**src/rtl/bram_port_arbiter.sv**
```systemverilog
// Round-robin arbiter sharing one block RAM port among NumClients channels.
// Each RAM response is captured in a one-entry return stage and routed back to its issuer.
module bram_port_arbiter #(
    parameter int Width           = 8,
    parameter int AddrWidth       = 8,
    parameter int NumClients      = 2,
    parameter int CLog2NumClients = 1,
    localparam int ReqW           = Width + AddrWidth + 1
) (
    input  logic                       clk,
    input  logic                       resetn,
    input  logic [ReqW-1:0]            client_reqs [NumClients],
    input  logic [NumClients-1:0]      client_req_valids,
    output logic [NumClients-1:0]      client_req_bps,
    output logic [Width-1:0]           client_resps [NumClients],
    output logic [NumClients-1:0]      client_resp_valids,
    input  logic [NumClients-1:0]      client_resp_bps,
    output logic [ReqW-1:0]            mem_req,
    output logic                       mem_req_valid,
    input  logic                       mem_req_bp,
    input  logic [Width-1:0]           mem_resp,
    input  logic                       mem_resp_valid,
    output logic                       mem_resp_bp
);

    logic [CLog2NumClients-1:0] rr_ptr_q, rr_ptr_d;
    logic                       out_valid_q, out_valid_d;
    logic [CLog2NumClients-1:0] out_owner_q, out_owner_d;
    logic [Width-1:0]           out_data_q, out_data_d;

    logic [CLog2NumClients-1:0] grant_s;
    logic                       any_valid_s;
    logic                       drain_s;
    logic                       slot_free_s;
    logic                       xfer_s;

    // Grant = valid client with the smallest wrapped distance from rr_ptr.
    always_comb begin
        int dist_v;
        int best_v;
        grant_s     = '0;
        any_valid_s = 1'b0;
        best_v      = NumClients;
        for (int i = 0; i < NumClients; i++) begin
            dist_v = i - int'(rr_ptr_q);
            if (dist_v < 0) begin
                dist_v = dist_v + NumClients;
            end else begin
                dist_v = dist_v;
            end
            if (client_req_valids[i] && (dist_v < best_v)) begin
                best_v      = dist_v;
                grant_s     = CLog2NumClients'(i);
                any_valid_s = 1'b1;
            end else begin
                best_v      = best_v;
            end
        end
    end

    // Handshake terms and client-facing outputs.
    always_comb begin
        drain_s       = out_valid_q & ~client_resp_bps[out_owner_q];
        slot_free_s   = ~out_valid_q | drain_s;
        mem_req       = client_reqs[grant_s];
        mem_req_valid = any_valid_s & slot_free_s;
        mem_resp_bp   = ~slot_free_s;
        xfer_s        = mem_req_valid & ~mem_req_bp & mem_resp_valid;
        for (int i = 0; i < NumClients; i++) begin
            client_req_bps[i]     = ~(xfer_s & (grant_s == CLog2NumClients'(i)));
            client_resp_valids[i] = out_valid_q & (out_owner_q == CLog2NumClients'(i));
            client_resps[i]       = out_data_q;
        end
    end

    // Return-stage and pointer update; a drain in the same cycle as a transfer is a refill.
    always_comb begin
        rr_ptr_d    = rr_ptr_q;
        out_valid_d = out_valid_q;
        out_owner_d = out_owner_q;
        out_data_d  = out_data_q;
        if (xfer_s) begin
            out_data_d  = mem_resp;
            out_owner_d = grant_s;
            out_valid_d = 1'b1;
            if (grant_s == CLog2NumClients'(NumClients - 1)) begin
                rr_ptr_d = '0;
            end else begin
                rr_ptr_d = grant_s + CLog2NumClients'(1);
            end
        end else if (drain_s) begin
            out_valid_d = 1'b0;
        end else begin
            out_valid_d = out_valid_q;
        end
    end

    // State registers; reset discards any held response.
    always_ff @(posedge clk or negedge resetn) begin
        if (!resetn) begin
            rr_ptr_q    <= '0;
            out_valid_q <= 1'b0;
            out_owner_q <= '0;
            out_data_q  <= '0;
        end else begin
            rr_ptr_q    <= rr_ptr_d;
            out_valid_q <= out_valid_d;
            out_owner_q <= out_owner_d;
            out_data_q  <= out_data_d;
        end
    end

endmodule

```
**config.mk**
```make
export PLATFORM = ihp-sg13g2
export DESIGN_NAME = bram_port_arbiter
export DESIGN_NICKNAME = d
export VERILOG_FILES = /design/src/rtl/bram_port_arbiter.sv
export SDC_FILE = /design/constraint.sdc
export NUM_CORES = 1
export LEC_CHECK = 0
export BUFFER_PORTS_ARGS = -buffer_cell sg13g2_buf_2
export CAP_MARGIN = 10
export CELL_PAD_IN_SITES_DETAIL_PLACEMENT = 1
export CELL_PAD_IN_SITES_GLOBAL_PLACEMENT = 1
export CORE_UTILIZATION = 23
export DETAILED_ROUTE_END_ITERATION = 6
export GPL_TIMING_DRIVEN = 0
export MAX_ROUTING_LAYER = Metal4
export PLACE_DENSITY_LB_ADDON = 0.1
export SLEW_MARGIN = 20
export SYNTH_ARGS = -nofsm -noshare
export SYNTH_HDL_FRONTEND = slang
export SYNTH_SLANG_ARGS = --single-unit
```
**constraint.sdc**
```tcl
create_clock -name clk -period 1.56 [get_ports clk]
set_clock_uncertainty 0.2 [all_clocks]
set_input_delay 0.468 -clock clk [delete_from_list [all_inputs] [get_ports clk]]
set_output_delay 0.468 -clock clk [all_outputs]
set_load 0.03 [all_outputs]
```
* Yosys cells after proc, flatten, opt, wreduce, memory -nomap -nowiden
Cells that the tools add are included.
Word-level totals: register bits after elaboration 11, input bits 50
Operators by class: $add $sub $neg 5, magnitude comparators 6, mux-type cells 14, bitwise operators 18, reduce and logical (&&, ||, !) cells 3
Operator list (count):
- $mux 32 | 3
- $mux 17 | 3
- $lt 32x3->1 const B | 1
- $lt 32x32->1 | 1
- $add 2x3->4 const B | 2
- $and 1x1->1 | 8
- $mux 1 | 8
- $not 1->1 | 8
- $lt 2x1->1 const B | 2
- $sub 1x1->2 const A | 2
- $ge 2x2->1 const B | 1
- $logic_and 1x1->1 | 2
- $lt 1x2->1 const B | 1
- $not 1->2 | 1
- $reduce_bool 2->1 | 1
- $add 1x1->1 const B | 1
- $or 1x1->1 | 1

* Longest topological paths before layout
Gate-level depths: netlist of the first run.
depth in word-level cells 14, depth in mapped cells 4, gate-level depth less buffers 4

* Least setup slack after synthesis of the first run
Ideal clock, no wire load.
kind input -> output, start point input port client_resp_bps[0], end point output port client_req_bps[0], arrival time 1.136 ns, data required time 0.892 ns, path slack -0.244 ns, cell stages on the path 4, buffers on the path 1, cells stage by stage mux2_2 a221oi_1 buf_8 nand2b_1
On the way: longest elaborated chain between the ends 10
Ends and longest elaborated chain:
- start: declaration | line 17 | input logic [NumClients-1:0] client_resp_bps,
- $mux 1 (implied by the code) (2 in series) | line 63 | drain_s = out_valid_q & ~client_resp_bps[out_owner_q];
- $not 1->1 | line 63
- $and 1x1->1 | line 63
- $or 1x1->1 | line 64 | slot_free_s = ~out_valid_q | drain_s;
- $and 1x1->1 | line 66 | mem_req_valid = any_valid_s & slot_free_s;
- $and 1x1->1 (2 in series) | line 68 | xfer_s = mem_req_valid & ~mem_req_bp & mem_resp_valid;
- $and 1x1->1 | line 70 | client_req_bps[i] = ~(xfer_s & (grant_s == CLog2NumClients'(i)));
- $not 1->1 | line 70
- end: declaration | line 14 | output logic [NumClients-1:0] client_req_bps,
Every way passes these cells. The select of a mux whose other input is x is not followed.

* Worst setup path after layout of the first run
Ends and elaborated chain as after synthesis.

==> results of run 1 <==
-- cell usage in the layout, fill, tap and decap left out, types with 2 or more instances in the layout --
| cell type | instances |
|---|---|
| buf_2 | 66 |
| mux2_2 | 19 |
| buf_1 | 15 |
| buf_4 | 15 |
| buf_8 | 14 |
| dfrbpq_1 | 11 |
| mux2_1 | 8 |
| buf_16 | 5 |
| inv_1 | 3 |
| nand2b_1 | 2 |
-- sequential cells by signal, indices dropped and copies added, names as in the netlist --
| signal | flops |
|---|---|
| out_data_q | 8 |
| out_valid_q | 1 |
| rr_ptr_q | 1 |
| out_owner_q | 1 |
-- through the flow --
step / setup slack (ns) / hold slack (ns)
final: -0.280 / 0.129
after global routing: -0.359 / 0.140
after CTS: -0.311 / 0.133
after detailed placement: -0.659 / 0.120
after global placement: -0.390 / 0.118
after floorplan: -0.244 / 0.105
-- cells by family after synthesis --
| family | count (synthesis) |
|---|---|
| AO/OA/AOI/OAI | 5 |
| buffers and inverters | 15 |
| flip-flops | 11 |
| multiplexers | 27 |
| AND/OR/NAND/NOR | 10 |
-- per-layer routing --
metal,vias up,global-route usage
Metal2,374,0.151
Metal5,-,-
Metal3,14,0.0914
Metal4,0,0.00200
Metal1,449,-
-- what timing repair did --
| action | CTS | global route |
|---|---|---|
| gates resized for setup | 50 | 3 |
| pin swaps | 1 | 1 |
| hold buffers | 0 | 0 |
| setup buffers | 8 | 2 |
| setup endpoints to repair | 27 | 27 |
-- critical path: stages --
cell and delay [ns]:
buf_16 0.06, mux2_2 0.13, a221oi_1 0.12, buf_2 0.14
buf_16 0.08, nand2b_1 0.07, buf_8 0.10
-- path summary, 6_finish.rpt --
path	startpoint	to	slack, ns	depth (start not counted)
worst max-delay path	client_resp_bps[0]	client_req_bps[0]	-0.28	7
worst min-delay path	out_data_q[4]	out_data_q[4]	0.13	1
worst max register to register	out_owner_q	out_data_q[6]	0.10	6
worst min register to register	out_data_q[4]	out_data_q[4]	0.13	1
max in group asynchronous	resetn	out_owner_q	0.57	2
min in group asynchronous	resetn	out_data_q[6]	0.30	1
-- power groups by stage --
stage / clock network [uW] / logic (uW) / registers (uW)
floorplan: 0 / 290 / 542
global placement: 0 / 521 / 503
detailed placement: 0 / 530 / 506
CTS: 139 / 635 / 502
global route: 150 / 670 / 509
finish: 133 / 634 / 499
-- layout make-up --
class / count / area, um2
timing repair buffer: 102 / 1330
clock buffer: 3 / 43.5
buffer: 10 / 105
inverter: 4 / 36.3
clock inverter: 1 / 5.44
sequential: 11 / 539
fill: 366 / 2600
multi-input combinational: 42 / 680
==> run metrics, run 1 <==
status finished, violations left; violated checks setup timing; P&R area growth vs syn 112%; number of nets in the layout between 200 and 250; fraction of layout cells with a size suffix above 1 0.717; XOR/XNOR Fraction of Synth Area 0; DR WL Metal3 about 2.2 mm; Cell Int Power between 800 and 900 uW; Synth area leader dfrbpq_1; H-tree levels 1; Starting Density 0.242; critical path arrival 1.17 ns; DR top layer Metal4; Initial DRC Count 26; register share of total power 0.395; post-synthesis cell area between 1000 and 1500 um2; critical path endpoint category output port; largest family of logic cells by synthesized area multiplexers; maxcap violations 0; DR vias/cell 4.84; Cells after DPL 160; I/O pin cnt between 80 and 90; Final Slew Violations 0; RSZ-0062 raised after global routing yes; total grt overflow 0; global placement routability congestion just under 0.7; vias roughly 840; max-fanout violation count 0; most frequent cell after synthesis mux2_1; final wirelength 5.21 mm; Root Driver buf_4; FP Rows 19; PortBufs 88; pin count of the biggest net entering global routing 9; Worst-Skew Late Latency 0.17 ns; synth top area cells dfrbpq_1 (42%), mux2_1 (35%), buf_1 (5.6%); core region area between 5000 and 6000 um2; Non-Filler Instances between 150 and 200; wl on Metal2 about 2.9 mm; synthesized net count 118; drt drc 0; ANT cells 0; critical path type primary input to output port; DP Wirelength around 4.3 mm; sw frac 0.304; pwr dens 461 nW/um2; final instance area approximately 2700 um2; period utilization 1.18; Syn Area/Cell between 15 and 20 um2; TritonCTS buffer count 3; synthesis warning total 1; slew margin rel. 0.912; clk buf depth 2; Slew @ Worst Pin 0.221 ns; vias in the first global route just under 1000; Commonest cells post-synth mux2_1 (25), dfrbpq_1 (11), buf_1 (10), inv_1 (4); ys flop type dfrbpq_1; total power about 1300 uW; First-pass DRT Iterations 4; WP data required between 0.8 and 0.9 ns; first-pass GRT wire length between 7 and 8 mm; simple-gate portion of the synthesized area 0.0673; mux share of post-synthesis cell area 0.381; Setup violations, final 21; peak supply drop about 2.7 mV; CTS Sinks 11; Gate Count Post-Synth just under 70; crit path time final between 1.5 and 2 ns; Max FO, Critical Path 3; final setup TNS -4.23 ns; switching power total just under 400 uW; total die area roughly 12000 um2; final hold violation count 0; Total GRT Usage 0.0825; die height 110 um; leakage power roughly 0.18 uW; synth unique cells 18; top-area cell type share of the netlist area 0.417; worst hold path type flip-flop to flip-flop; Max Fclk approximately 540 MHz; Post-DP Area between 2000 and 2500 um2; CP Launch Type primary input; setup ws final -0.280 ns; sequential area share after synthesis 0.417; Avg WL per Cell about 30 um; #FFs+latches synth 11; die width approximately 110 um; CTS tree done; Clk network pwr share 0.105; Metal4 routed WL 77 um; Compound-Gate Fraction of Synth Area 0.0435; Comb pwr share 0.501; clock transition at the registers of the reported paths around 0.04 ns; Post-DRT Antenna Nets 0; fin util 0.513; Well Taps 0; initial antenna violation count 0
Power figures use the tool's default switching activity.
==> run 2, diff against run 1 <==
--- a/config.mk
+++ b/config.mk
@@ -9,7 +9,7 @@
 export CAP_MARGIN = 10
 export CELL_PAD_IN_SITES_DETAIL_PLACEMENT = 1
 export CELL_PAD_IN_SITES_GLOBAL_PLACEMENT = 1
-export CORE_UTILIZATION = 23
+export CORE_UTILIZATION = 27
 export DETAILED_ROUTE_END_ITERATION = 6
 export GPL_TIMING_DRIVEN = 0
 export MAX_ROUTING_LAYER = Metal4
==> constraint.sdc (replaced) <==
create_clock -name clk -period 2.35 [get_ports clk]
set_clock_uncertainty 0.2 [all_clocks]
set_input_delay 0.705 -clock clk [delete_from_list [all_inputs] [get_ports clk]]
set_output_delay 0.705 -clock clk [all_outputs]
set_load 0.03 [all_outputs]
==> run metrics, run 2 (synthesis gave the netlist of run 1 again) <==
Setup violations, final 0 (-100%); I/O pin cnt 89 (unchanged); crit path time final around 2.3 ns; R2R Path Start out_owner_q; max-fanout violation count 0 (unchanged); Slew @ Worst Pin 0.235 ns (+0.0144 ns); Avg WL per Cell 28.1 um (-6.6%); global placement routability congestion 0.726 (+6.9%); Cells after DPL 160 (unchanged); slew margin rel. 0.906 (-0.00573); R2R Setup Slk 0.97 ns (+0.87 ns); Post-DRT Antenna Nets 0 (unchanged); setup ws final 0.0615 ns (+0.341 ns); die height 104 um (-5.3%); most frequent cells in the layout buf_2 (88), mux2_1 (25), buf_1 (15); crit path cell chain buf_2, inv_1, a21oi_2, buf_2, buf_4, mux2_1, buf_2; Largest register FFs 8 (unchanged); critical path arrival 1.38 ns (+0.21 ns); Worst-Skew Late Latency 0.16 ns (about the same); ANT cells 0 (unchanged); multi-input logic area 646 um2 (-5.1%); Final Slew Violations 0 (unchanged); hold buffer count at cts 0 (unchanged); die width 104 um (-5.3%); worst hold path type flip-flop to flip-flop; most used routing layer Metal2; total power 746 uW (-41%); Max FO, Critical Path 8 (+5); H-tree levels 1 (unchanged); FF-to-FF path depth 5 (-1); FP Rows 17 (-2); core region area 4410 um2 (-17%); CP Launch Type primary input; final setup TNS 0 ns (+4.23 ns); critical path endpoint category output port; P&R area growth vs syn 77.4%; TritonCTS buffer count 3 (unchanged); First-pass DRT Iterations 4 (unchanged); fraction of layout cells with a size suffix above 1 0.594 (-0.123); CP max stage cell mux2_1; drt drc 0 (unchanged); Starting Density 0.293 (+0.0512); number of nets in the layout 221 (-1.3%); largest register by flop count out_data_q; vias 787 (-6.0%); CTS tree done; maxcap violations 0 (unchanged); Max Fclk approximately 440 MHz; Post-Place Worst Slack -0.328 ns (+0.330 ns); Total GRT Usage 0.0822 (-0.000319); final hold violation count 0 (unchanged); pwr dens 325 nW/um2 (-30%); fillers 317 (-13%); WP data required 1.44 ns (+0.55 ns); Non-Filler Instances 170 (-1.7%); CP max stage delay 0.16 ns (+0.02 ns); WHS Path Cells 1 (unchanged); hold wc startpoint out_data_q[4]; most common cell after layout, fill and taps aside buf_2; vias in the first global route 879 (-11%); status finished, final reports clean; Seq. cell area 539 um2 (unchanged); total die area 10900 um2 (-10%); first-pass GRT wire length 6.63 mm (-14%); pin count of the biggest net entering global routing 9 (unchanged); total grt overflow 0 (unchanged); DP Wirelength 4.17 mm (-2.4%); PortBufs 88 (unchanged); initial antenna violation count 0 (unchanged); Well Taps 0 (unchanged); Root Driver buf_2; clk buf depth 2 (unchanged); Metal4 usage 0 (-0.00200); fin util 0.520 (+0.00695); worst hold endpoint out_data_q[4]; routing usage on Metal3 0.0848 (-0.00660); leakage power 0.135 uW (-24%); clock transition at the registers of the reported paths 0.06 ns (+0.02 ns); r2r endpoint out_data_q[7]; period utilization 0.974; final wirelength 4.78 mm (-8.2%); Metal2 Usage GRT 0.161 (+0.00988); CTS Sinks 11 (unchanged); critical path type primary input to output port; Initial DRC Count 28 (+7.7%); peak supply drop 2.50 mV (-8.2%); Worst path most repeated cell buf_2; DR vias/cell 4.63 (-4.3%)
==> run 2: worst max-delay path: cells and delay by family <==
kind,cells,cell delay [ns]
muxes,1,0.16
buffers and inverters,5,0.43
AOI/OAI and AO/OA,1,0.08
==> run 2: per-layer routing <==
| metal | wire length, um | share of wire |
|---|---|---|
| Metal5 | 0 | 0 |
| Metal4 | 0 | 0 |
| Metal3 | 1880 | 0.39 |
| Metal2 | 2890 | 0.61 |
==> run 2: area by class of cell <==
| class | count | area share |
|---|---|---|
| timing repair buffer | 99 | 0.427 |
| multi-input combinational | 42 | 0.281 |
| sequential | 11 | 0.235 |
| buffer | 10 | 0.0332 |
| clock buffer | 3 | 0.0119 |
| inverter | 4 | 0.00949 |
| clock inverter | 1 | 0.00237 |
==> run 2: worst max-delay path by stage <==
stage / start / end
floorplan: client_resp_bps[0] / client_req_bps[0]
detailed placement: client_resp_bps[1] / client_req_bps[1]
global placement: client_resp_bps[0] / client_req_bps[1]
global route: client_req_valids[1] / mem_req[13]
CTS: client_req_valids[1] / mem_req[0]
finish: client_req_valids[1] / mem_req[9]
==> run 2: power breakdown <==
part / switching, uW / internal (uW) / total, uW
Combinational: 186 / 166 / 352
Sequential: 19.6 / 309 / 329
Clock: 38.6 / 26.8 / 65.5
Total: 244 / 502 / 746
==> run 2: stage by stage <==
step	hold slack, ns	instance area [um2]
after floorplan	0.0928	1290
after global placement	0.116	2090
after detailed placement	0.120	2120
after CTS	0.142	2240
after global routing	0.152	2300
final	0.136	2300
==> run 2: repair_timing <==
item | CTS | global route
hold endpoints to repair | 0 | 0
setup endpoints to repair | 17 | 19
resized for setup | 14 | 8
setup buffers | 6 | 2
pin swaps | 1 | 1
==> run 3, diff against run 2 <==
--- a/config.mk
+++ b/config.mk
@@ -9,7 +9,8 @@
 export CAP_MARGIN = 10
 export CELL_PAD_IN_SITES_DETAIL_PLACEMENT = 1
 export CELL_PAD_IN_SITES_GLOBAL_PLACEMENT = 1
-export CORE_UTILIZATION = 27
+export CORE_UTILIZATION = 28
+export CTS_BUF_LIST = sg13g2_buf_8
 export DETAILED_ROUTE_END_ITERATION = 6
 export GPL_TIMING_DRIVEN = 0
 export MAX_ROUTING_LAYER = Metal4
==> constraint.sdc (replaced) <==
create_clock -name clk -period 2.35 [get_ports clk]
set_clock_uncertainty 0.2 [all_clocks]
set_input_delay 0.235 -clock clk [delete_from_list [all_inputs] [get_ports clk]]
set_output_delay 0.235 -clock clk [all_outputs]
set_load 0.03 [all_outputs]
==> run metrics, run 3 (synthesis gave the netlist of run 1 again) <==
status finished, final reports clean; worst hold path type primary input to flip-flop; CP max stage cell a221oi_1; most frequent cells in the layout buf_2 (88), mux2_1 (25), buf_1 (14); routing usage on Metal3 0.0812 (-0.00365); Largest register FFs 8 (unchanged); Metal4 usage 0 (unchanged); hold buffer count at cts 0 (unchanged); critical path arrival 1.38 ns (about the same); most common cell after layout, fill and taps aside buf_2; Metal2 Usage GRT 0.171 (+0.0104); leakage power 0.130 uW (-3.1%); Max FO, Critical Path 8 (unchanged); maxcap violations 0 (unchanged); pin count of the biggest net entering global routing 9 (unchanged); DR WL Metal3 1.74 mm (-7.9%); largest register by flop count out_data_q; Buf/Inv on CP 3 (-2); number of nets in the layout 215 (-2.7%); Avg WL per Cell 28.0 um (-0.38%); most used routing layer Metal2; fraction of layout cells with a size suffix above 1 0.573 (-0.0209); DP Wirelength 4.06 mm (-2.5%); Total GRT Usage 0.0839 (+0.00164); Max Fclk 551 MHz (+26%); CTS tree done; PortBufs 88 (unchanged); ANT cells 0 (unchanged); Metal4 routed WL 0 um (unchanged); pwr dens 366 nW/um2 (+13%); cell family with most CP delay buffers and inverters; total power 805 uW (+7.8%); vias in the first global route 851 (-3.2%); total die area 10600 um2 (-2.4%); P&R area growth vs syn 69.8%; Worst-Skew Late Latency 0.12 ns (-0.04 ns); post-CTS sizing 0 (-14); # Post-CTS Setup Buffers 0 (-6); First-pass DRT Iterations 2 (-2); RSZ-0062 raised after global routing no; setup ws final 0.534 ns (+0.473 ns); final setup TNS 0 ns (unchanged); vias 743 (-5.6%); H-tree levels 1 (unchanged); first-pass GRT wire length 6.65 mm (+0.21%); WP data required 1.91 ns (+0.47 ns); Setup violations, final 0 (unchanged); total grt overflow 0 (unchanged); final wirelength 4.59 mm (-3.9%); initial antenna violation count 0 (unchanged); max-fanout violation count 0 (unchanged); wl on Metal2 2.86 mm (-1.3%); clk buf depth 2 (unchanged); final hold violation count 0 (unchanged); CP max stage delay 0.26 ns (+0.10 ns); peak supply drop 3.40 mV (+36%); period utilization 0.773 (-0.201); CP Launch Type flip-flop; TritonCTS buffer count 3 (unchanged); Post-Place Worst Slack 0.617 ns (+0.946 ns); Slew @ Worst Pin 0.285 ns (+0.0496 ns); Initial DRC Count 22 (-21%); critical path type flip-flop to output port; Final Slew Violations 0 (unchanged); Well Taps 0 (unchanged); CTS Sinks 11 (unchanged); Post-DRT Antenna Nets 0 (unchanged); die height 103 um (-1.2%); crit path time final 1.82 ns (-0.473 ns); Starting Density 0.297 (+0.00416); drt drc 0 (unchanged); crit path cell chain mux2_2, a221oi_1, buf_8, buf_1, nand2b_1, buf_2; critical path endpoint category output port; core region area 4350 um2 (-1.4%); slew margin rel. 0.886 (-0.0198); die width 103 um (-1.2%); FP Rows 17 (unchanged); DR vias/cell 4.53 (-2.1%); clock transition at the registers of the reported paths 0.03 ns (-0.03 ns); global placement routability congestion 0.733 (+0.98%); I/O pin cnt 89 (unchanged); Root Driver buf_8
-- run 3: cell types whose count changed in the layout (fill, tap and decap cells not counted) --
cell     change
buf_4        -4
a21oi_1      +1
a21oi_2      -1
buf_1        -1
buf_8        -1
nand2_1      +1
nand2_2      -1
-- run 3: worst paths after layout --
path,slack (ns),start,cells past startpoint,to
min in group asynchronous,0.11,resetn,1,out_data_q[7]
setup reg to reg,0.78,out_owner_q,5,out_data_q[7]
setup / recovery,0.53,out_owner_q,6,client_req_bps[0]
max in group asynchronous,1.54,resetn,2,out_owner_q
hold reg to reg,0.13,out_data_q[6],1,out_data_q[6]
hold / removal,0.1,mem_resp[6],2,out_data_q[6]
-- run 3: power breakdown --
| group | total [uW] | switching [uW] | internal, uW |
|---|---|---|---|
| registers | 331 | 19.8 | 312 |
| clock network | 143 | 47.5 | 95.3 |
| logic | 330 | 181 | 149 |
| total | 805 | 248 | 556 |
-- run 3: routing by layer --
layer | share of wire | vias up
Metal2 | 0.62 | 313
Metal1 | - | 430
Metal5 | 0 | -
Metal4 | 0 | 0
Metal3 | 0.38 | 0
-- run 3: worst reg2reg max path, stage delays in order (launching register included) --
cell and delay (ns):
dfrbpq_1 0.21, mux2_2 0.21, a221oi_1 0.26, buf_8 0.15, buf_1 0.20, mux2_1 0.21
-- run 3: cell type report --
class	count	area (um2)
inverter	4	21.8
sequential	11	539
fill	332	2150
multi-input combinational	42	637
clock inverter	1	5.44
buffer	11	96.2
clock buffer	3	70.8
timing repair buffer	92	827
-- run 3: metrics by stage --
stage / std cells / cell area, um2 / utilization / hold WS (ns)
floorplan: 68 / 1290 / - / 0.0928
global placement: 156 / 2090 / 0.481 / 0.116
detailed placement: 160 / 2120 / 0.488 / 0.119
CTS: 164 / 2200 / 0.505 / 0.0944
global route: 164 / 2200 / 0.505 / 0.0980
finish: 164 / 2200 / 0.505 / 0.0994
